[src/rtl/redirect_pkg.sv]
// rtl/redirect_pkg.sv - shared codes, flush indices and redirect kinds for redirect_ctrl
package redirect_pkg;

    localparam logic [1:0] SEL_SEQ  = 2'd0;
    localparam logic [1:0] SEL_BR   = 2'd1;
    localparam logic [1:0] SEL_JAL  = 2'd2;
    localparam logic [1:0] SEL_JALR = 2'd3;

    localparam int FL_IF_ID = 0;
    localparam int FL_ID_EX = 1;

    typedef enum logic [1:0] {
        RK_NONE = 2'd0,
        RK_BR   = 2'd1,
        RK_JAL  = 2'd2,
        RK_JALR = 2'd3
    } redirect_kind_e;

    // Larger value wins; EX-resolved kinds outrank the ID-decoded JAL.
    function automatic logic [1:0] kind_prio(input redirect_kind_e k);
        case (k)
            RK_BR:   kind_prio = 2'd3;
            RK_JALR: kind_prio = 2'd2;
            RK_JAL:  kind_prio = 2'd1;
            default: kind_prio = 2'd0;
        endcase
    endfunction

endpackage

[src/rtl/redirect_ctrl_flush_shadow_cnt.sv]
// rtl/redirect_ctrl_flush_shadow_cnt.sv - loadable down-counter timing the wrong-path fetch shadow
module flush_shadow_cnt #(
    parameter int FETCH_LAT = 1
) (
    input  logic clk,
    input  logic rst_n,
    input  logic load,
    input  logic hold,
    output logic busy
);

    localparam int W = (FETCH_LAT > 1) ? $clog2(FETCH_LAT) : 1;

    logic [W-1:0] count;

    always_ff @(posedge clk or negedge rst_n) begin
        if (!rst_n) begin
            count <= '0;
        end else if (load) begin
            count <= W'(FETCH_LAT - 1);
        end else if (!hold && count != '0) begin
            count <= count - 1'b1;
        end
    end

    assign busy = (count != '0);

endmodule

[src/rtl/redirect_ctrl.sv]
// rtl/redirect_ctrl.sv - redirect arbitration, stall deferral and flush control; REDIRECT_PERF_EN adds counters
module redirect_ctrl
    import redirect_pkg::*;
#(
    parameter int PC_SEL_W   = 3,
    parameter int NUM_STAGES = 4,
    parameter int FETCH_LAT  = 1,
    parameter int CNT_W      = 16
) (
    input  logic                  clk,
    input  logic                  rst_n,
    input  logic                  pipe_stall,
    input  logic                  br_taken,
    input  logic                  jalr,
    input  logic                  jal,
    output logic [PC_SEL_W-1:0]   pc_sel,
    output logic [NUM_STAGES-1:0] flush,
    output logic                  redirect_valid,
    output logic                  pending,
    output logic                  shadow_busy
`ifdef REDIRECT_PERF_EN
    ,
    output logic [CNT_W-1:0]      br_cnt,
    output logic [CNT_W-1:0]      jal_cnt,
    output logic [CNT_W-1:0]      jalr_cnt
`endif
);

    redirect_kind_e pend_q;
    redirect_kind_e pend_d;
    redirect_kind_e req_kind;
    redirect_kind_e apply_kind;
    logic [1:0]     sel_code;

    always_comb begin
        req_kind = RK_NONE;
        if (br_taken) begin
            req_kind = RK_BR;
        end else if (jalr) begin
            req_kind = RK_JALR;
        end else if (jal) begin
            req_kind = RK_JAL;
        end
    end

    // A stalled cycle only updates the held kind; the first free cycle applies
    // whichever of held/new ranks higher and the loser is dropped.
    always_comb begin
        pend_d     = pend_q;
        apply_kind = RK_NONE;
        if (pipe_stall) begin
            if (kind_prio(req_kind) > kind_prio(pend_q)) begin
                pend_d = req_kind;
            end
        end else begin
            apply_kind = (kind_prio(req_kind) >= kind_prio(pend_q)) ? req_kind : pend_q;
            pend_d     = RK_NONE;
        end
    end

    always_ff @(posedge clk or negedge rst_n) begin
        if (!rst_n) begin
            pend_q <= RK_NONE;
        end else begin
            pend_q <= pend_d;
        end
    end

    always_comb begin
        sel_code = SEL_SEQ;
        flush    = '0;
        case (apply_kind)
            RK_BR: begin
                sel_code           = SEL_BR;
                flush[FL_IF_ID]    = 1'b1;
                flush[FL_ID_EX]    = 1'b1;
            end
            RK_JALR: begin
                sel_code           = SEL_JALR;
                flush[FL_IF_ID]    = 1'b1;
                flush[FL_ID_EX]    = 1'b1;
            end
            RK_JAL: begin
                sel_code           = SEL_JAL;
                flush[FL_IF_ID]    = 1'b1;
            end
            default: begin
                sel_code           = SEL_SEQ;
            end
        endcase
        if (shadow_busy && !pipe_stall) begin
            flush[FL_IF_ID] = 1'b1;
        end
    end

    assign pc_sel         = PC_SEL_W'(sel_code);
    assign redirect_valid = (apply_kind != RK_NONE);
    assign pending        = (pend_q != RK_NONE);

    flush_shadow_cnt #(
        .FETCH_LAT (FETCH_LAT)
    ) u_shadow (
        .clk   (clk),
        .rst_n (rst_n),
        .load  (redirect_valid),
        .hold  (pipe_stall),
        .busy  (shadow_busy)
    );

`ifdef REDIRECT_PERF_EN
    always_ff @(posedge clk or negedge rst_n) begin
        if (!rst_n) begin
            br_cnt   <= '0;
            jal_cnt  <= '0;
            jalr_cnt <= '0;
        end else begin
            if (apply_kind == RK_BR && br_cnt != '1) begin
                br_cnt <= br_cnt + 1'b1;
            end
            if (apply_kind == RK_JAL && jal_cnt != '1) begin
                jal_cnt <= jal_cnt + 1'b1;
            end
            if (apply_kind == RK_JALR && jalr_cnt != '1) begin
                jalr_cnt <= jalr_cnt + 1'b1;
            end
        end
    end
`endif

endmodule

[config.mk]
export PLATFORM = ihp-sg13g2
export DESIGN_NAME = redirect_ctrl
export DESIGN_NICKNAME = d
export VERILOG_FILES = /design/src/rtl/redirect_pkg.sv /design/src/rtl/redirect_ctrl_flush_shadow_cnt.sv /design/src/rtl/redirect_ctrl.sv
export SDC_FILE = /design/constraint.sdc
export NUM_CORES = 1
export LEC_CHECK = 0
export ABC_AREA = 1
export BUFFER_PORTS_ARGS = -buffer_cell sg13g2_buf_2
export CAP_MARGIN = 25
export CORE_AREA = 24 24 87 90
export CTS_CLUSTER_DIAMETER = 80
export CTS_CLUSTER_SIZE = 4
export DETAILED_ROUTE_END_ITERATION = 8
export DIE_AREA = 0 0 111 114
export GPL_TIMING_DRIVEN = 0
export PLACE_DENSITY_LB_ADDON = 0.1
export SLEW_MARGIN = 30
export SYNTH_ARGS = -nofsm -noshare
export SYNTH_HDL_FRONTEND = slang
export SYNTH_HIERARCHICAL = 1
export SYNTH_SLANG_ARGS = --single-unit
[constraint.sdc]
create_clock -name clk -period 1.05 [get_ports clk]
set_input_delay 0.0525 -clock clk [delete_from_list [all_inputs] [get_ports clk]]
set_output_delay 0.0525 -clock clk [all_outputs]
set_load 0.02 [all_outputs]
[ihp-sg13g2_excerpts/config.mk]
# Some lines of ihp-sg13g2/config.mk
# The design's config.mk overrides what is set with ?=.
export DONT_USE_CELLS += \
sg13g2_lgcp_1 \
sg13g2_sighold \
sg13g2_slgcp_1 \
sg13g2_dfrbp_2
export CORE_MARGIN ?= 17.5
export PLACE_DENSITY ?= 0.65
export MIN_ROUTING_LAYER    ?= Metal2
export MAX_ROUTING_LAYER    ?= Metal5
[ihp-sg13g2_excerpts/tech.lef]
# Some lines of ihp-sg13g2/lef/sg13g2_tech.lef
LAYER Metal1
  TYPE ROUTING ;
  DIRECTION HORIZONTAL ;
  PITCH 0.42 ;
  WIDTH 0.16 ;
END Metal1
LAYER Metal2
  TYPE ROUTING ;
  DIRECTION VERTICAL ;
  PITCH 0.48 ;
  WIDTH 0.20 ;
END Metal2
LAYER Metal3
  TYPE ROUTING ;
  DIRECTION HORIZONTAL ;
  PITCH 0.42 ;
  WIDTH 0.20 ;
END Metal3
LAYER Metal4
  TYPE ROUTING ;
  DIRECTION VERTICAL ;
  PITCH 0.48 ;
  WIDTH 0.20 ;
END Metal4
LAYER Metal5
  TYPE ROUTING ;
  DIRECTION HORIZONTAL ;
  PITCH 0.42 ;
  WIDTH 0.20 ;
END Metal5
# Some lines of ihp-sg13g2/lef/sg13g2_stdcell.lef
SITE CoreSite
  CLASS CORE ;
  SIZE 0.48 BY 3.78 ;
END CoreSite
[ihp-sg13g2_excerpts/setRC.tcl]
# Some lines of ihp-sg13g2/setRC.tcl
# Resistance in kohm and capacitance in pF, per um of wire. Final timing uses extracted values instead.
set_layer_rc -layer Metal2 -resistance 2.53519E-03 -capacitance 1.69121E-04
set_layer_rc -layer Metal3 -resistance 1.54329E-03 -capacitance 1.82832E-04
set_layer_rc -layer Metal4 -resistance 6.31424E-04 -capacitance 1.66454E-04
set_layer_rc -layer Metal5 -resistance 6.84051E-04 -capacitance 8.57431E-05
set_wire_rc -signal -resistance 2.07259E-03 -capacitance 1.73072E-04
set_wire_rc -clock -resistance 2.48603E-03 -capacitance 1.44812E-04
[ihp-sg13g2_excerpts/cells.lib]
/* An excerpt, not the whole library; the values are those that the flow read. It holds, for a
   selection of cell families, the type with the most instances after synthesis (run 1). Some cells
   of the worst setup path after synthesis (run 1) are included. Some of that path's arcs have their
   delay table, with only the index points near the path's slews and loads. Other cells, attributes
   and tables are omitted. */
/* ihp-sg13g2/lib/sg13g2_stdcell_typ_1p20V_25C.lib */
library (sg13g2_stdcell_typ_1p20V_25C) {
  delay_model : table_lookup;
  capacitive_load_unit (1,pf);
  leakage_power_unit : "1pW";
  time_unit : "1ns";
  voltage_unit : "1V";
  input_threshold_pct_fall : 50;
  input_threshold_pct_rise : 50;
  nom_temperature : 25;
  nom_voltage : 1.2;
  output_threshold_pct_fall : 50;
  output_threshold_pct_rise : 50;
  slew_lower_threshold_pct_fall : 20;
  slew_lower_threshold_pct_rise : 20;
  slew_upper_threshold_pct_fall : 80;
  slew_upper_threshold_pct_rise : 80;
  operating_conditions (sg13g2_stdcell_typ_1p20V_25C) {
    process : 1;
    temperature : 25;
    voltage : 1.2;
  }
  lu_table_template (TIMING_DELAY_7x7ds1) {
    variable_1 : input_net_transition;
    variable_2 : total_output_net_capacitance;
  }
  cell (sg13g2_dfrbpq_1) {
    area : 48.9888;
    pin (Q) {
      direction : "output";
      function : "IQ";
      timing () {
        related_pin : "CLK";
        timing_sense : non_unate;
        timing_type : rising_edge;
        cell_fall (TIMING_DELAY_7x7ds1) {
          index_1 ("0.0186, 0.0966, 0.174");
          index_2 ("0.001, 0.0234, 0.039");
          values ( \
            "0.154285, 0.209118, 0.243731", \
            "0.191894, 0.246853, 0.281603", \
            "0.217177, 0.272107, 0.306819" \
          );
        }
      }
    }
    pin (CLK) {
      direction : "input";
      capacitance : 0.00276968;
    }
    pin (D) {
      direction : "input";
      capacitance : 0.00141962;
    }
    pin (RESET_B) {
      direction : "input";
      capacitance : 0.00508666;
    }
    ff (IQ,IQN) {
      clear : "RESET_B'";
      clocked_on : "CLK";
      next_state : "D";
    }
  }
  cell (sg13g2_inv_1) {
    area : 5.4432;
    cell_leakage_power : 63.0032;
    pin (Y) {
      direction : "output";
      function : "!(A)";
    }
    pin (A) {
      direction : "input";
      capacitance : 0.00286745;
    }
  }
  cell (sg13g2_inv_2) {
    area : 7.2576;
    pin (Y) {
      direction : "output";
      function : "!(A)";
      timing () {
        related_pin : "A";
        timing_sense : negative_unate;
        timing_type : combinational;
        cell_rise (TIMING_DELAY_7x7ds1) {
          index_1 ("0.0186, 0.0966, 0.174");
          index_2 ("0.001, 0.0468, 0.078");
          values ( \
            "0.0178818, 0.0843021, 0.127549", \
            "0.0336635, 0.126716, 0.171697", \
            "0.0413265, 0.160105, 0.210484" \
          );
        }
      }
    }
    pin (A) {
      direction : "input";
      capacitance : 0.00567488;
    }
  }
  cell (sg13g2_nand2_1) {
    area : 7.2576;
    cell_leakage_power : 81.2456;
    pin (Y) {
      direction : "output";
      function : "!(A*B)";
    }
    pin (A) {
      direction : "input";
      capacitance : 0.00288593;
    }
    pin (B) {
      direction : "input";
      capacitance : 0.00297812;
    }
  }
  cell (sg13g2_nand2_2) {
    area : 10.8864;
    pin (Y) {
      direction : "output";
      function : "!(A*B)";
      timing () {
        related_pin : "A";
        timing_sense : negative_unate;
        timing_type : combinational;
        cell_fall (TIMING_DELAY_7x7ds1) {
          index_1 ("0.0186, 0.0966, 0.174");
          index_2 ("0.001, 0.0468");
          values ( \
            "0.027759, 0.128487", \
            "0.0486642, 0.169885", \
            "0.0604594, 0.205843" \
          );
        }
      }
    }
    pin (A) {
      direction : "input";
      capacitance : 0.00559162;
    }
    pin (B) {
      direction : "input";
      capacitance : 0.00571313;
    }
  }
  cell (sg13g2_nor2_1) {
    area : 7.2576;
    cell_leakage_power : 82.9235;
    pin (Y) {
      direction : "output";
      function : "!(A+B)";
    }
    pin (A) {
      direction : "input";
      capacitance : 0.00304068;
    }
    pin (B) {
      direction : "input";
      capacitance : 0.00291906;
    }
  }
  cell (sg13g2_nor2b_2) {
    area : 12.7008;
    pin (Y) {
      direction : "output";
      function : "!(A+!B_N)";
      timing () {
        related_pin : "B_N";
        timing_sense : positive_unate;
        timing_type : combinational;
        cell_rise (TIMING_DELAY_7x7ds1) {
          index_1 ("0.0186, 0.0966");
          index_2 ("0.001, 0.0468");
          values ( \
            "0.0785573, 0.213982", \
            "0.116584, 0.252127" \
          );
        }
      }
    }
    pin (A) {
      direction : "input";
      capacitance : 0.00567165;
    }
    pin (B_N) {
      direction : "input";
      capacitance : 0.00268047;
    }
  }
}
# --- Word level (Yosys, flattened, before mapping) ---
# Index checks and enable logic that the tools add are counted.
classes:
  add_sub_neg: 1
  magnitude_cmp: 2
  n_eq_ne: 10
  muxes: 19
  n_reduce_logical: 7
ops:
  columns: ["op", "n"]
  rows:
  - ["2-bit two-way mux", 11]
  - ["2-bit case mux with 3 select lines", 3]
  - ["2-bit equality test (second input constant)", 6]
  - ["2-bit by 1-bit equality test with 1-bit output (second input constant)", 3]
  - ["2-bit nonzero test", 3]
  - ["1-bit two-way mux", 5]
  - ["3-bit OR reduction", 1]
  - ["2-bit >= comparator", 1]
  - ["2-bit > comparator", 1]
  - ["2-bit by 1-bit inequality test with 1-bit output (second input constant)", 1]
  - ["2-bit OR reduction", 1]
  - ["1-bit logical AND", 1]
  - ["1-bit logical NOT", 1]
  - ["1-bit subtractor (second input constant)", 1]
word_totals:
  reg_bits: 3
  input_bits: 6
  output_inout_bits: 10

# --- Longest topological paths before layout ---
# Gate-level depths: netlist (run 1).
logic_depth:
  ltp_word: 13
  ltp_mapped: 9

# --- Hierarchy ---
# The synthesis (run 1) kept the hierarchy.
by_module_without_submodules:
  columns: ["mod", "instances", "cells_per_inst", "area_per_inst_um2", "seq_area_each_um2"]
  rows:
  - ["redirect_ctrl", 1, 45, 435.5, 98.0]
  - ["flush_shadow_cnt", 1, 4, 76.2, 49.0]

# --- Least setup slack after synthesis (run 1) ---
# Ideal clock, no wire load.
synth_timing:
  path_kind: "register -> register"
  start: "register pend_q[0]"
  end: "register u_shadow.count (netlist: u_shadow/busy)"
  setup_time_ps: 120
  arrival_time_ps: 812
  setup_slack_ps: 118
  stages_incl_launch_ff: 10
  synth_period_minus_slack_ps: 932
  cell_sequence: "dfrbpq_1 -> inv_2 -> nand2b_2 -> nor2b_1 -> nand2_1 -> nand2_2 -> nand2_2 -> nand2_1 -> inv_2 -> nor2b_2"
synth_between:
  elab_chain_len: 8
synth_lines:
  columns: ["item", "line", "source"]
  rows:
  - ["from (decl)", "redirect_ctrl.sv:29", "redirect_kind_e pend_q;"]
  - ["from (signal assigned)", "redirect_ctrl.sv:65", "pend_q <= pend_d;"]
  - ["2-bit equality test or 2-bit by 1-bit equality test with 1-bit output (tied branches)", "redirect_pkg.sv:21", "case (k)"]
  - ["2-bit case mux with 3 select lines", "redirect_pkg.sv:21", null]
  - ["2-bit two-way mux", "redirect_ctrl.sv:51", "if (pipe_stall) begin"]
  - ["2-bit >= comparator", "redirect_ctrl.sv:56", "apply_kind = (kind_prio(req_kind) >= kind_prio(pend_q)) ? req_kind : pend_q;"]
  - ["2-bit two-way mux (*)", "redirect_ctrl.sv:56", null]
  - ["2-bit two-way mux (*)", "redirect_ctrl.sv:51", null]
  - ["2-bit nonzero test (*)", "redirect_ctrl.sv:97", "assign redirect_valid = (apply_kind != RK_NONE);"]
  - ["via redirect_valid", "redirect_ctrl.sv:18", "output logic redirect_valid,"]
  - ["1-bit two-way mux or 2-bit nonzero test (tied branches)", null, null]
  - ["to (signal assigned)", "redirect_ctrl_flush_shadow_cnt.sv:20", "count <= W'(FETCH_LAT - 1);"]
  - ["to (signal assigned)", "redirect_ctrl_flush_shadow_cnt.sv:22", "count <= count - 1'b1;"]
  - ["to (decl)", "redirect_ctrl_flush_shadow_cnt.sv:14", "logic [W-1:0] count;"]
# Mark *: on every way through the listed nets, which the timed path passes. The rest lies on a longest branch. The select of a mux whose other input is x is not followed.
# A chain may end at the register's enable or synchronous reset.

# --- Worst setup path after layout (run 1) ---
layout_timing:
  start: "register pend_q[1]"
  end: "output redirect_valid"
layout_between:
  elab_chain_len: 7
layout_lines:
  columns: ["item", "line"]
  rows:
  - ["2-bit equality test or 2-bit by 1-bit equality test with 1-bit output (tied branches)", "redirect_pkg.sv:21"]
  - ["2-bit case mux with 3 select lines", "redirect_pkg.sv:21"]
  - ["2-bit two-way mux", "redirect_ctrl.sv:51"]
  - ["2-bit >= comparator", "redirect_ctrl.sv:56"]
  - ["2-bit two-way mux (*)", "redirect_ctrl.sv:56"]
  - ["2-bit two-way mux (*)", "redirect_ctrl.sv:51"]
  - ["2-bit nonzero test (*)", "redirect_ctrl.sv:97"]
  - ["to (decl)", "redirect_ctrl.sv:18"]
# Every way passes the cells marked *; elsewhere a longest branch is shown, timed or not. The select of a mux whose other input is x is not followed.

# --- The excerpt's cells in the synthesized netlist (run 1) ---
synth_cell_usage:
  columns: ["cell_type", "n", "area_um2"]
  rows:
  - ["nand2_1", 8, 58.1]
  - ["inv_1", 8, 43.5]
  - ["nor2_1", 7, 50.8]
  - ["dfrbpq_1", 3, 147.0]
  - ["nand2_2", 2, 21.8]
  - ["inv_2", 2, 14.5]
  - ["nor2b_2", 1, 12.7]
  - ["types not in the excerpt (10)", 18, 163.3]
  - ["all cells", 49, 511.7]

# --- Worst setup path after synthesis (run 1), arc by arc ---
# Ideal clock, no wire load.
synth_launch:
  path_kind: "register -> register"
  launch_clk_at_ns: 0.0000
synth_arcs:
  columns: ["cell_type", "arc", "edges", "input_transition_ns", "fanout", "load_pF", "arc_delay_ns", "out_arrival_ns"]
  rows:
  - ["dfrbpq_1", "CLK -> Q", "rise -> fall", 0.0000, 6, 0.0209, 0.1939, 0.1939]
  - ["inv_2", "A -> Y", "fall -> rise", 0.0714, 2, 0.0087, 0.0428, 0.2367]
  - ["nand2b_2", "B -> Y", "rise -> fall", 0.0347, 3, 0.0254, 0.0881, 0.3248]
  - ["nor2b_1", "B_N -> Y", "fall -> fall", 0.0882, 1, 0.0029, 0.0933, 0.4181]
  - ["nand2_1", "B -> Y", "fall -> rise", 0.0252, 1, 0.0057, 0.0423, 0.4604]
  - ["nand2_2", "A -> Y", "rise -> fall", 0.0375, 1, 0.0055, 0.0432, 0.5036]
  - ["nand2_2", "A -> Y", "fall -> rise", 0.0325, 3, 0.0088, 0.0357, 0.5393]
  - ["nand2_1", "A -> Y", "rise -> fall", 0.0342, 2, 0.0256, 0.1414, 0.6807]
  - ["inv_2", "A -> Y", "fall -> rise", 0.1531, 1, 0.0027, 0.0435, 0.7241]
  - ["nor2b_2", "B_N -> Y", "rise -> rise", 0.0359, 1, 0.0014, 0.0882, 0.8123]
synth_capture:
  arrival_time_ns: 0.8123
  required_ns: 0.9303
  setup_slack_ns: 0.1180

==> results of run 1 <==
==> flip-flops by register name, summed over array words and instances, names as in the netlist <==
| name | flops |
|---|---|
| u_shadow/busy | 1 |
| pend_q | 2 |
==> report_power, final <==
part	internal, W	total (W)	switching, W
Combinational	0.0000350	0.0000860	0.0000510
Clock	0.0000586	0.0000972	0.0000384
Sequential	0.000161	0.000165	0.00000434
==> through the flow <==
step | worst slack, ns | cell area, µm² | power, W | utilization [%] | hold WS, ns
2_1_floorplan | 0.118 | 526 | 0.000220 | - | 0.146
3_3_place_gp | 0.125 | 635 | 0.000255 | 16.7 | 0.244
3_5_place_dp | 0.148 | 635 | 0.000253 | 16.7 | 0.241
4_1_cts | 0.0501 | 668 | 0.000352 | 17.6 | 0.0943
5_1_grt | 0.00409 | 670 | 0.000373 | 17.6 | 0.0811
6_report | 0.101 | 670 | 0.000349 | 17.6 | 0.0972
==> Yosys cell counts (2+ instances only) <==
cell type / n / share of area (%)
inv_1: 8 / 8.5
nand2_1: 8 / 11
nor2_1: 7 / 9.9
buf_1: 4 / 5.7
dfrbpq_1: 3 / 29
nor3_1: 3 / 5.3
o21ai_1: 3 / 5.3
inv_2: 2 / 2.8
nand2_2: 2 / 4.3
nand3_1: 2 / 3.5
==> worst min-delay path by stage <==
stage | from | to | depth (start not counted)
global placement | rst_n | u_shadow/busy | 1
finish | rst_n | pend_q[0] | 1
global route | rst_n | u_shadow/busy | 1
floorplan | rst_n | pend_q[0] | 0
detailed placement | rst_n | u_shadow/busy | 1
CTS | rst_n | u_shadow/busy | 1
==> area by class of cell <==
type,count,area share [%]
plain buffers,4,4.34
clock inverters,1,0.813
multi-input cells,31,40.4
tie cells,3,3.25
repair buffers,12,16.3
flip-flops and latches,3,22.2
clock buffers,3,4.07
inverters,10,8.67
==> layer usage <==
metal   wire length, µm  vias up  share of wire [%]  global-route usage [%]
Metal1                -      179                  -                       -
Metal2              417      123                 33                    2.51
Metal3              830        0                 67                    3.72
Metal4                0        0                  0                       0
Metal5                0        -                  0                       0
==> cells in the final DEF, fill, tap and decap left out, drive strengths merged <==
master,netlist,final
a21oi,1,1
buf,4,19
dfrbpq,3,3
inv,10,11
nand2,10,10
nand2b,1,1
nand3,2,2
nand4,1,1
nor2,8,8
nor2b,2,2
nor3,3,3
o21ai,3,3
tielo,1,3
==> worst register-to-register path, stage delays in order (launching register included) <==
cell	delay, ns
dfrbpq_1	0.20
nand2b_2	0.11
nor2b_1	0.10
nand2_1	0.08
nand2_2	0.04
nand2_2	0.06
nand2_1	0.06
inv_2	0.03
nor2b_2	0.07
==> kinds of logic after synthesis <==
family | after synthesis | synth area share (%)
and+or+nand+nor | 27 | 45.7
buffers and inverters | 14 | 17.0
AOI/OAI and AO/OA | 4 | 7.09
DFF | 3 | 28.7
other | 1 | 1.42
==> qor.csv, run 1 <==
metric,value,unit
multi-input logic area,270,µm²
Die Y,114,µm
overflow left after global routing,0,
Final Hold Violating Endpoints,0,
initial antenna violation count,0,
Worst path slowest cell,dfrbpq_1,
largest net degree at the start of global routing,7,
Crit path max-delay family,simple AND/OR/NAND/NOR gates,
Seq cells post-synth,3,
Worst slew margin,93.9,%
Skew-Pair Late Insertion Delay,0.14,ns
CP max stage delay,0.20,ns
CP Launch Type,flip-flop,
Seq. cell area,149,µm²
synthesized instance count,49,
Fill cells,300,
element type at the critical path end,output pin,
final period utilization,90.4,%
Tapcells,0,
Post-Syn Area,512,µm²
critical path arrival,0.90,ns
PostCTS Resize Cnt,0,
drt via density,4.51,
P_leak,194,nW
DP Wirelength,1.10,mm
Die ar.,0.0127,mm²
Pre-antenna DRT Iters,2,
worst min-delay path class,input pin to async pin,
Reg2Reg Depth,8,
CTS Hold Bufs,0,
total clock buffers created by CTS,3,
Fmax,1050,MHz
max-cap violations,0,
drc violations,0,
Routed WL,1.25,mm
Synth Warn #,4,
WP depth,7,
Total Routing Usage GR,1.61,%
CP Capture Point,redirect_valid,
effective utilization at floorplan,13.5,%
dominant synthesized flop cell,dfrbpq_1,
WP data required,1.00,ns
max-fanout violation count,0,
Port Buffers,12,
Final nets,74,
final setup violation count,0,
"antenna viol nets, final",0,
Setup crit start,pend_q[1],
critical path class,flip-flop to output pin,
"Seq/Total Area, Yosys",28.7,%
Non-Filler Instances,67,
number of diodes,0,
via count of the first global-routing pass,364,
drt wl/cell,18.6,µm
reg2reg end,u_shadow/busy,
CP max FO,4,
syn avg cell area,10.4,µm²
clock slew at reported path FFs,0.03,ns
Top Ports,16,
H-tree depth,1,
dpl cells,63,
Reg2Reg Launch Point,pend_q[1],
Slew @ Worst Pin,0.153,ns
CTS tree,done,
P per Cell Area,521,mW/mm²
Synth-to-Final Area Change,30.9,%
Rows,16,
Starting DRT DRC Count,5,
synth unique cells,17,
Crit path buffers/inverters,1,
setup TNS,0,ns
unrepaired setup endpoints after global routing,false,
Post-CTS Setup Inserts,0,
vias after detailed routing,302,
Max Slew Vio Count,0,
worst vdd ir,3640,µV
Clock Skews,0.00420,ns
Tmin final,0.949,ns
maximum root-to-sink buffer count,2,
clock sinks,3,
root buffer cell,buf_2,
CP Cell Sequence,nand2b_2 > nor2b_1 > nand2_1 > nand2_2 > nand2_2 > nand2_1 > buf_2,
Horiz. Die Dim,111,µm
routability cong.,0.503,
CORE AREA,0.00380,mm²
share of layout cells above drive strength 1,34.3,%
r2r setup slk,0.19,ns
status,"complete, no violations",
first-pass GRT wire length,2.04,mm
No activity file was read; power rests on OpenSTA's default activity.
==> run 2: changes to the inputs <==
--- a/config.mk
+++ b/config.mk
@@ -5,10 +5,11 @@
 export SDC_FILE = /design/constraint.sdc
 export NUM_CORES = 1
 export LEC_CHECK = 0
-export ABC_AREA = 1
+export ABC_AREA = 0
 export BUFFER_PORTS_ARGS = -buffer_cell sg13g2_buf_2
 export CAP_MARGIN = 25
 export CORE_AREA = 24 24 87 90
+export CTS_BUF_LIST = sg13g2_buf_4 sg13g2_buf_8
 export CTS_CLUSTER_DIAMETER = 80
 export CTS_CLUSTER_SIZE = 4
 export DETAILED_ROUTE_END_ITERATION = 8
==> qor.csv, run 2 <==
metric,value,unit,change
complex-gate fraction of the synthesized area,9.84,%,+2.7 points
Horiz. Die Dim,111,µm,unchanged
clock sinks,3,,unchanged
hold path endpoint,pend_q[1],,
Seq cells post-synth,3,,unchanged
via count of the first global-routing pass,203,,-44%
r2r setup slk,0.38,ns,+0.19 ns
PostCTS Resize Cnt,0,,unchanged
Total Routing Usage GR,1.27,%,-0.34 points
Die ar.,0.0127,mm²,unchanged
setup TNS,0,ns,unchanged
unrepaired setup endpoints after global routing,false,,
Synth area leaders,"dfrbpq_1 (44%), buf_1 (8.7%), nor3_1 (8.2%)",,
element type at the critical path end,output pin,,
P per Cell Area,708,mW/mm²,+36%
clock slew at reported path FFs,0.03,ns,about the same
Starting DRT DRC Count,13,,+8
Reg2Reg Launch Point,pend_q[0],,
Commonest cells post-synth,"buf_1 (4), dfrbpq_1 (3), nor2_1 (3), nor3_1 (3)",,
Largest Register,pend_q,,
Clock Skews,0.000968,ns,-0.00323 ns
Top Ports,16,,unchanged
"antenna viol nets, final",0,,unchanged
hold path start,br_taken,,
Fill cells,298,,-0.67%
dominant synthesized flop cell,dfrbpq_1,,
routability cong.,0.484,,-3.8%
overflow left after global routing,0,,unchanged
main combinational cell family by area after synthesis,simple AND/OR/NAND/NOR gates,,
synthesized instance count,24,,-51%
P_leak,205,nW,+5.7%
vias after detailed routing,186,,-38%
syn avg cell area,13.8,µm²,+32%
Fmax,1240,MHz,+17%
Post-CTS Setup Inserts,0,,unchanged
H-tree depth,1,,unchanged
worst vdd ir,1030,µV,-72%
Synth-to-Final Area Change,51.9,%,
Hold WS,0.0440,ns,-0.0532 ns
Max Slew Vio Count,0,,unchanged
worst min-delay path class,input pin to flip-flop,,
Worst slew margin,94.3,%,+0.38 points
reg2reg end,u_shadow/busy,,
Slew @ Worst Pin,0.144,ns,-0.00956 ns
critical path arrival,0.76,ns,-0.14 ns
Skew-Pair Late Insertion Delay,0.15,ns,about the same
effective utilization at floorplan,8.73,%,-4.7 points
synth unique cells,12,,-5
mux contribution to synthesized area,0,%,unchanged
Synth top area share,44.3,%,+16 points
simple-gate share of the synthesized area,31.7,%,-14 points
CP Launch Type,flip-flop,,
first-pass GRT wire length,1.48,mm,-28%
number of diodes,0,,unchanged
maximum root-to-sink buffer count,2,,unchanged
drc violations,0,,unchanged
Worst path slowest cell,dfrbpq_1,,
largest net degree at the start of global routing,7,,unchanged
drt via density,4.43,,-1.8%
most frequent cells in the layout,"buf_2 (12), buf_1 (4)",,
CTS Hold Bufs,0,,unchanged
Port Buffers,12,,unchanged
final period utilization,77.0,%,-13 points
critical path class,flip-flop to output pin,,
CTS tree,done,,
final setup violation count,0,,unchanged
top-count cell post-synth,buf_1,,
max-fanout violation count,0,,unchanged
Tmin final,0.809,ns,-0.141 ns
root buffer cell,buf_4,,
Rows,16,,unchanged
Final nets,49,,-34%
total clock buffers created by CTS,3,,unchanged
DP Wirelength,926,µm,-15%
max-cap violations,0,,unchanged
XOR/XNOR Fraction of Synth Area,0,%,unchanged
Reg2Reg Depth,3,,-5
WP data required,1.00,ns,about the same
CP max FO,4,,unchanged
CP max stage delay,0.19,ns,about the same
"Seq/Total Area, Yosys",44.3,%,+16 points
Tapcells,0,,unchanged
Synth Warn #,4,,unchanged
Die Y,114,µm,unchanged
Largest register FFs,2,,unchanged
Post-Syn Area,332,µm²,-35%
CORE AREA,0.00380,mm²,unchanged
worst hold path depth,2,,
Final Hold Violating Endpoints,0,,unchanged
Routed WL,1.01,mm,-19%
CP Cell Sequence,nor3_2 > a21oi_1 > buf_2,,
share of layout cells above drive strength 1,45.2,%,+11 points
status,"complete, no violations",,
Yosys top cell by area,dfrbpq_1,,
Pre-antenna DRT Iters,2,,unchanged
"commonest non-fill, non-tap cell in the layout",buf_2,,
initial antenna violation count,0,,unchanged
drt wl/cell,24.0,µm,+29%
run 2: cell types whose count changed in the layout (fill, tap and decap cells not counted), sizes merged, moves of 2 or more:
cell,before,now
or2,0,2
nand3,2,0
nor2b,2,0
nor2,8,4
o21ai,3,0
inv,11,3
a21oi,1,3
nand2,10,1
run 2: kinds of logic (layout without fill, tap and decap cells):
group,Yosys count,in the layout
AOI/OAI and AO/OA,3,3
buffers and inverters,6,22
DFF,3,3
other,1,3
and+or+nand+nor,11,11
run 2: power by group:
part / internal [W] / switching (W)
clock network: 0.000106 / 0.0000371
registers: 0.000159 / 0.00000258
logic: 0.0000209 / 0.0000309
run 2: layout make-up:
cell class,instances,area [µm²],area share [%]
inverters,2,10.9,2.16
clock inverters,1,5.44,1.08
tie cells,3,21.8,4.32
clock buffers,3,43.5,8.63
plain buffers,4,29.0,5.76
multi-input cells,14,138,27.3
flip-flops and latches,3,147,29.1
repair buffers,12,109,21.6
run 2: per-layer routing:
layer	track usage [%]	wire (µm)
Metal5	0	0
Metal4	0	0
Metal3	1.42	336
Metal2	4.05	673
run 2: metrics by stage:
stage                     utilization [%]  area, µm²  power [W]  setup WS, ns  std cells
after detailed placement             12.0        455   0.000216         0.380         38
after floorplan                         -        347   0.000191         0.361         26
after global routing                 13.3        504   0.000378         0.164         42
after CTS                            13.3        504   0.000361         0.226         42
after global placement               12.0        455   0.000217         0.345         38
final                                13.3        504   0.000357         0.241         42
run 2: worst max path at each step:
stage | start | end | slack [ns] | cells after the start
finish | pend_q[0] | redirect_valid | 0.24 | 3
global route | pend_q[0] | redirect_valid | 0.16 | 3
floorplan | pend_q[0] | u_shadow/busy | 0.36 | 3
CTS | pend_q[0] | redirect_valid | 0.23 | 3
detailed placement | pend_q[0] | u_shadow/busy | 0.38 | 3
global placement | pend_q[0] | u_shadow/busy | 0.35 | 3
run 2: critical path, delay by kind of cell (launching register included):
family                 cells  cell delay [ns]
buffers and inverters      1             0.13
AOI/OAI and AO/OA          1             0.13
and+or+nand+nor            1             0.16
DFF                        1             0.19
==> run 3: changes to the inputs <==
==> constraint.sdc (replaced) <==
create_clock -name clk -period 0.8 [get_ports clk]
set_input_delay 0.04 -clock clk [delete_from_list [all_inputs] [get_ports clk]]
set_output_delay 0.04 -clock clk [all_outputs]
set_load 0.02 [all_outputs]
==> qor.csv, run 3 (synthesis gave the netlist of run 2 again) <==
metric,value,unit,change
status,"complete, no violations",,
CTS Hold Bufs,0,,unchanged
"antenna viol nets, final",0,,unchanged
CP Cell Sequence,nor3_2 > a21oi_2 > buf_8,,
largest net degree at the start of global routing,7,,unchanged
Tmin final,0.767,ns,
sequential power share,44.2,%,-1.1 points
r2r setup slk,0.06,ns,-0.32 ns
Sw Ratio,19.9,%,+0.17 points
Tapcells,0,,unchanged
Starting DRT DRC Count,14,,+1
critical path class,flip-flop to output pin,,
maximum root-to-sink buffer count,2,,unchanged
Largest Register,pend_q,,
hold path endpoint,pend_q[1],,
Reg2Reg Launch Point,pend_q[0],,
worst vdd ir,1350,µV,+31%
H-tree depth,1,,unchanged
clock sinks,3,,unchanged
total clock buffers created by CTS,3,,unchanged
worst min-delay path class,input pin to flip-flop,,
P_leak,203,nW,-1.0%
Clock Skews,0.00104,ns,+0.0000748 ns
Rows,16,,unchanged
Crit path buffers/inverters,1,,unchanged
CTS tree,done,,
Reg2Reg Depth,4,,+1
Routed WL,1.04,mm,+3.1%
Worst slew margin,92.9,%,-1.4 points
Pre-antenna DRT Iters,2,,unchanged
dpl ws,0.130,ns,-0.250 ns
setup TNS,0,ns,unchanged
via count of the first global-routing pass,200,,-1.5%
Power Internal,0.000387,W,+35%
unrepaired setup endpoints after global routing,true,,
worst hold path depth,2,,unchanged
WP data required,0.76,ns,-0.24 ns
Crit path max-delay family,flip-flops,,
CORE AREA,0.00380,mm²,unchanged
CP Launch Type,flip-flop,,
most frequent cells in the layout,"buf_2 (10), buf_1 (5)",,
Fmax,1300,MHz,
CP max FO,4,,unchanged
switching power,0.0000963,W,+37%
Hold WS,0.0310,ns,-0.0130 ns
Port Buffers,12,,unchanged
Synth-to-Final Area Change,66.1,%,
clock slew at reported path FFs,0.03,ns,about the same
"commonest non-fill, non-tap cell in the layout",buf_2,,
final period utilization,95.9,%,
initial antenna violation count,0,,unchanged
Horiz. Die Dim,111,µm,unchanged
effective utilization at floorplan,8.73,%,unchanged
first-pass GRT wire length,1.46,mm,-1.0%
Top Ports,16,,unchanged
Slew @ Worst Pin,0.178,ns,+0.0341 ns
drt wl/cell,24.2,µm,+0.67%
drt via density,4.14,,-6.5%
Die Y,114,µm,unchanged
critical path arrival,0.73,ns,-0.03 ns
Total Routing Usage GR,1.27,%,-0.0082 points
routability cong.,0.484,,unchanged
number of diodes,0,,unchanged
max-cap violations,0,,unchanged
final setup margin,0.0330,ns,-0.208 ns
max-fanout violation count,0,,unchanged
Largest register FFs,2,,unchanged
Final nets,50,,+2.0%
overflow left after global routing,0,,unchanged
Die ar.,0.0127,mm²,unchanged
Max Slew Vio Count,0,,unchanged
root buffer cell,buf_4,,
reg2reg end,u_shadow/busy,,
Final Hold Violating Endpoints,0,,unchanged
drc violations,0,,unchanged
vias after detailed routing,178,,-4.3%
Clock Power Share,39.0,%,-1.2 points
Combinational Power Share,16.8,%,+2.3 points
final setup violation count,0,,unchanged
P per Cell Area,876,mW/mm²,+24%
hold path start,br_taken,,
DP Wirelength,926,µm,unchanged
element type at the critical path end,output pin,,
CP max stage delay,0.19,ns,about the same
share of layout cells above drive strength 1,51.2,%,+5.9 points
Worst path slowest cell,dfrbpq_2,,
Skew-Pair Late Insertion Delay,0.15,ns,about the same
==> run 3: how the worst max path moves through the flow <==
stage                    from        endpoint  cells past startpoint
detailed placement  pend_q[0]   u_shadow/busy                      3
floorplan           pend_q[0]   u_shadow/busy                      3
CTS                 pend_q[0]       pc_sel[0]                      4
global placement    pend_q[0]   u_shadow/busy                      3
finish              pend_q[0]  redirect_valid                      3
global route        pend_q[0]        flush[0]                      3
==> run 3: what timing repair did <==
action                     4_1_cts  5_1_grt
setup endpoints to repair        1        3
gates resized for setup          1        4
setup buffers                    0        2
pin swaps                        1        4
hold endpoints to repair         0        0
==> run 3: metal layers <==
metal,wire length [µm],up-vias,track usage (%)
Metal1,-,110,-
Metal2,709,68,4.01
Metal3,332,0,1.42
Metal4,0,0,0
Metal5,0,-,0
==> run 3: layout make-up <==
cell class | instances | area (µm²)
clock inverters | 1 | 5.44
inverters | 2 | 10.9
plain buffers | 3 | 21.8
flip-flops and latches | 3 | 149
multi-input cells | 14 | 147
repair buffers | 14 | 152
tie cells | 3 | 21.8
fillers | 297 | 3250
clock buffers | 3 | 43.5
==> run 3: power by group through the flow <==
stage / logic [W] / clock network, W / registers, W
2_1_floorplan: 0.0000377 / 0 / 0.000213
3_3_place_gp: 0.0000708 / 0 / 0.000214
3_5_place_dp: 0.0000693 / 0 / 0.000214
4_1_cts: 0.0000707 / 0.000193 / 0.000212
5_1_grt: 0.0000891 / 0.000207 / 0.000214
6_report: 0.0000810 / 0.000189 / 0.000213
==> run 3: stage by stage <==
step                utilization [%]  instances  instance area (µm²)  total power, W
floorplan                         -         26                  347        0.000250
finish                         14.5         43                  552        0.000483
CTS                            13.4         42                  510        0.000475
detailed placement             12.0         38                  455        0.000283
global placement               12.0         38                  455        0.000285
global route                   14.5         43                  552        0.000510
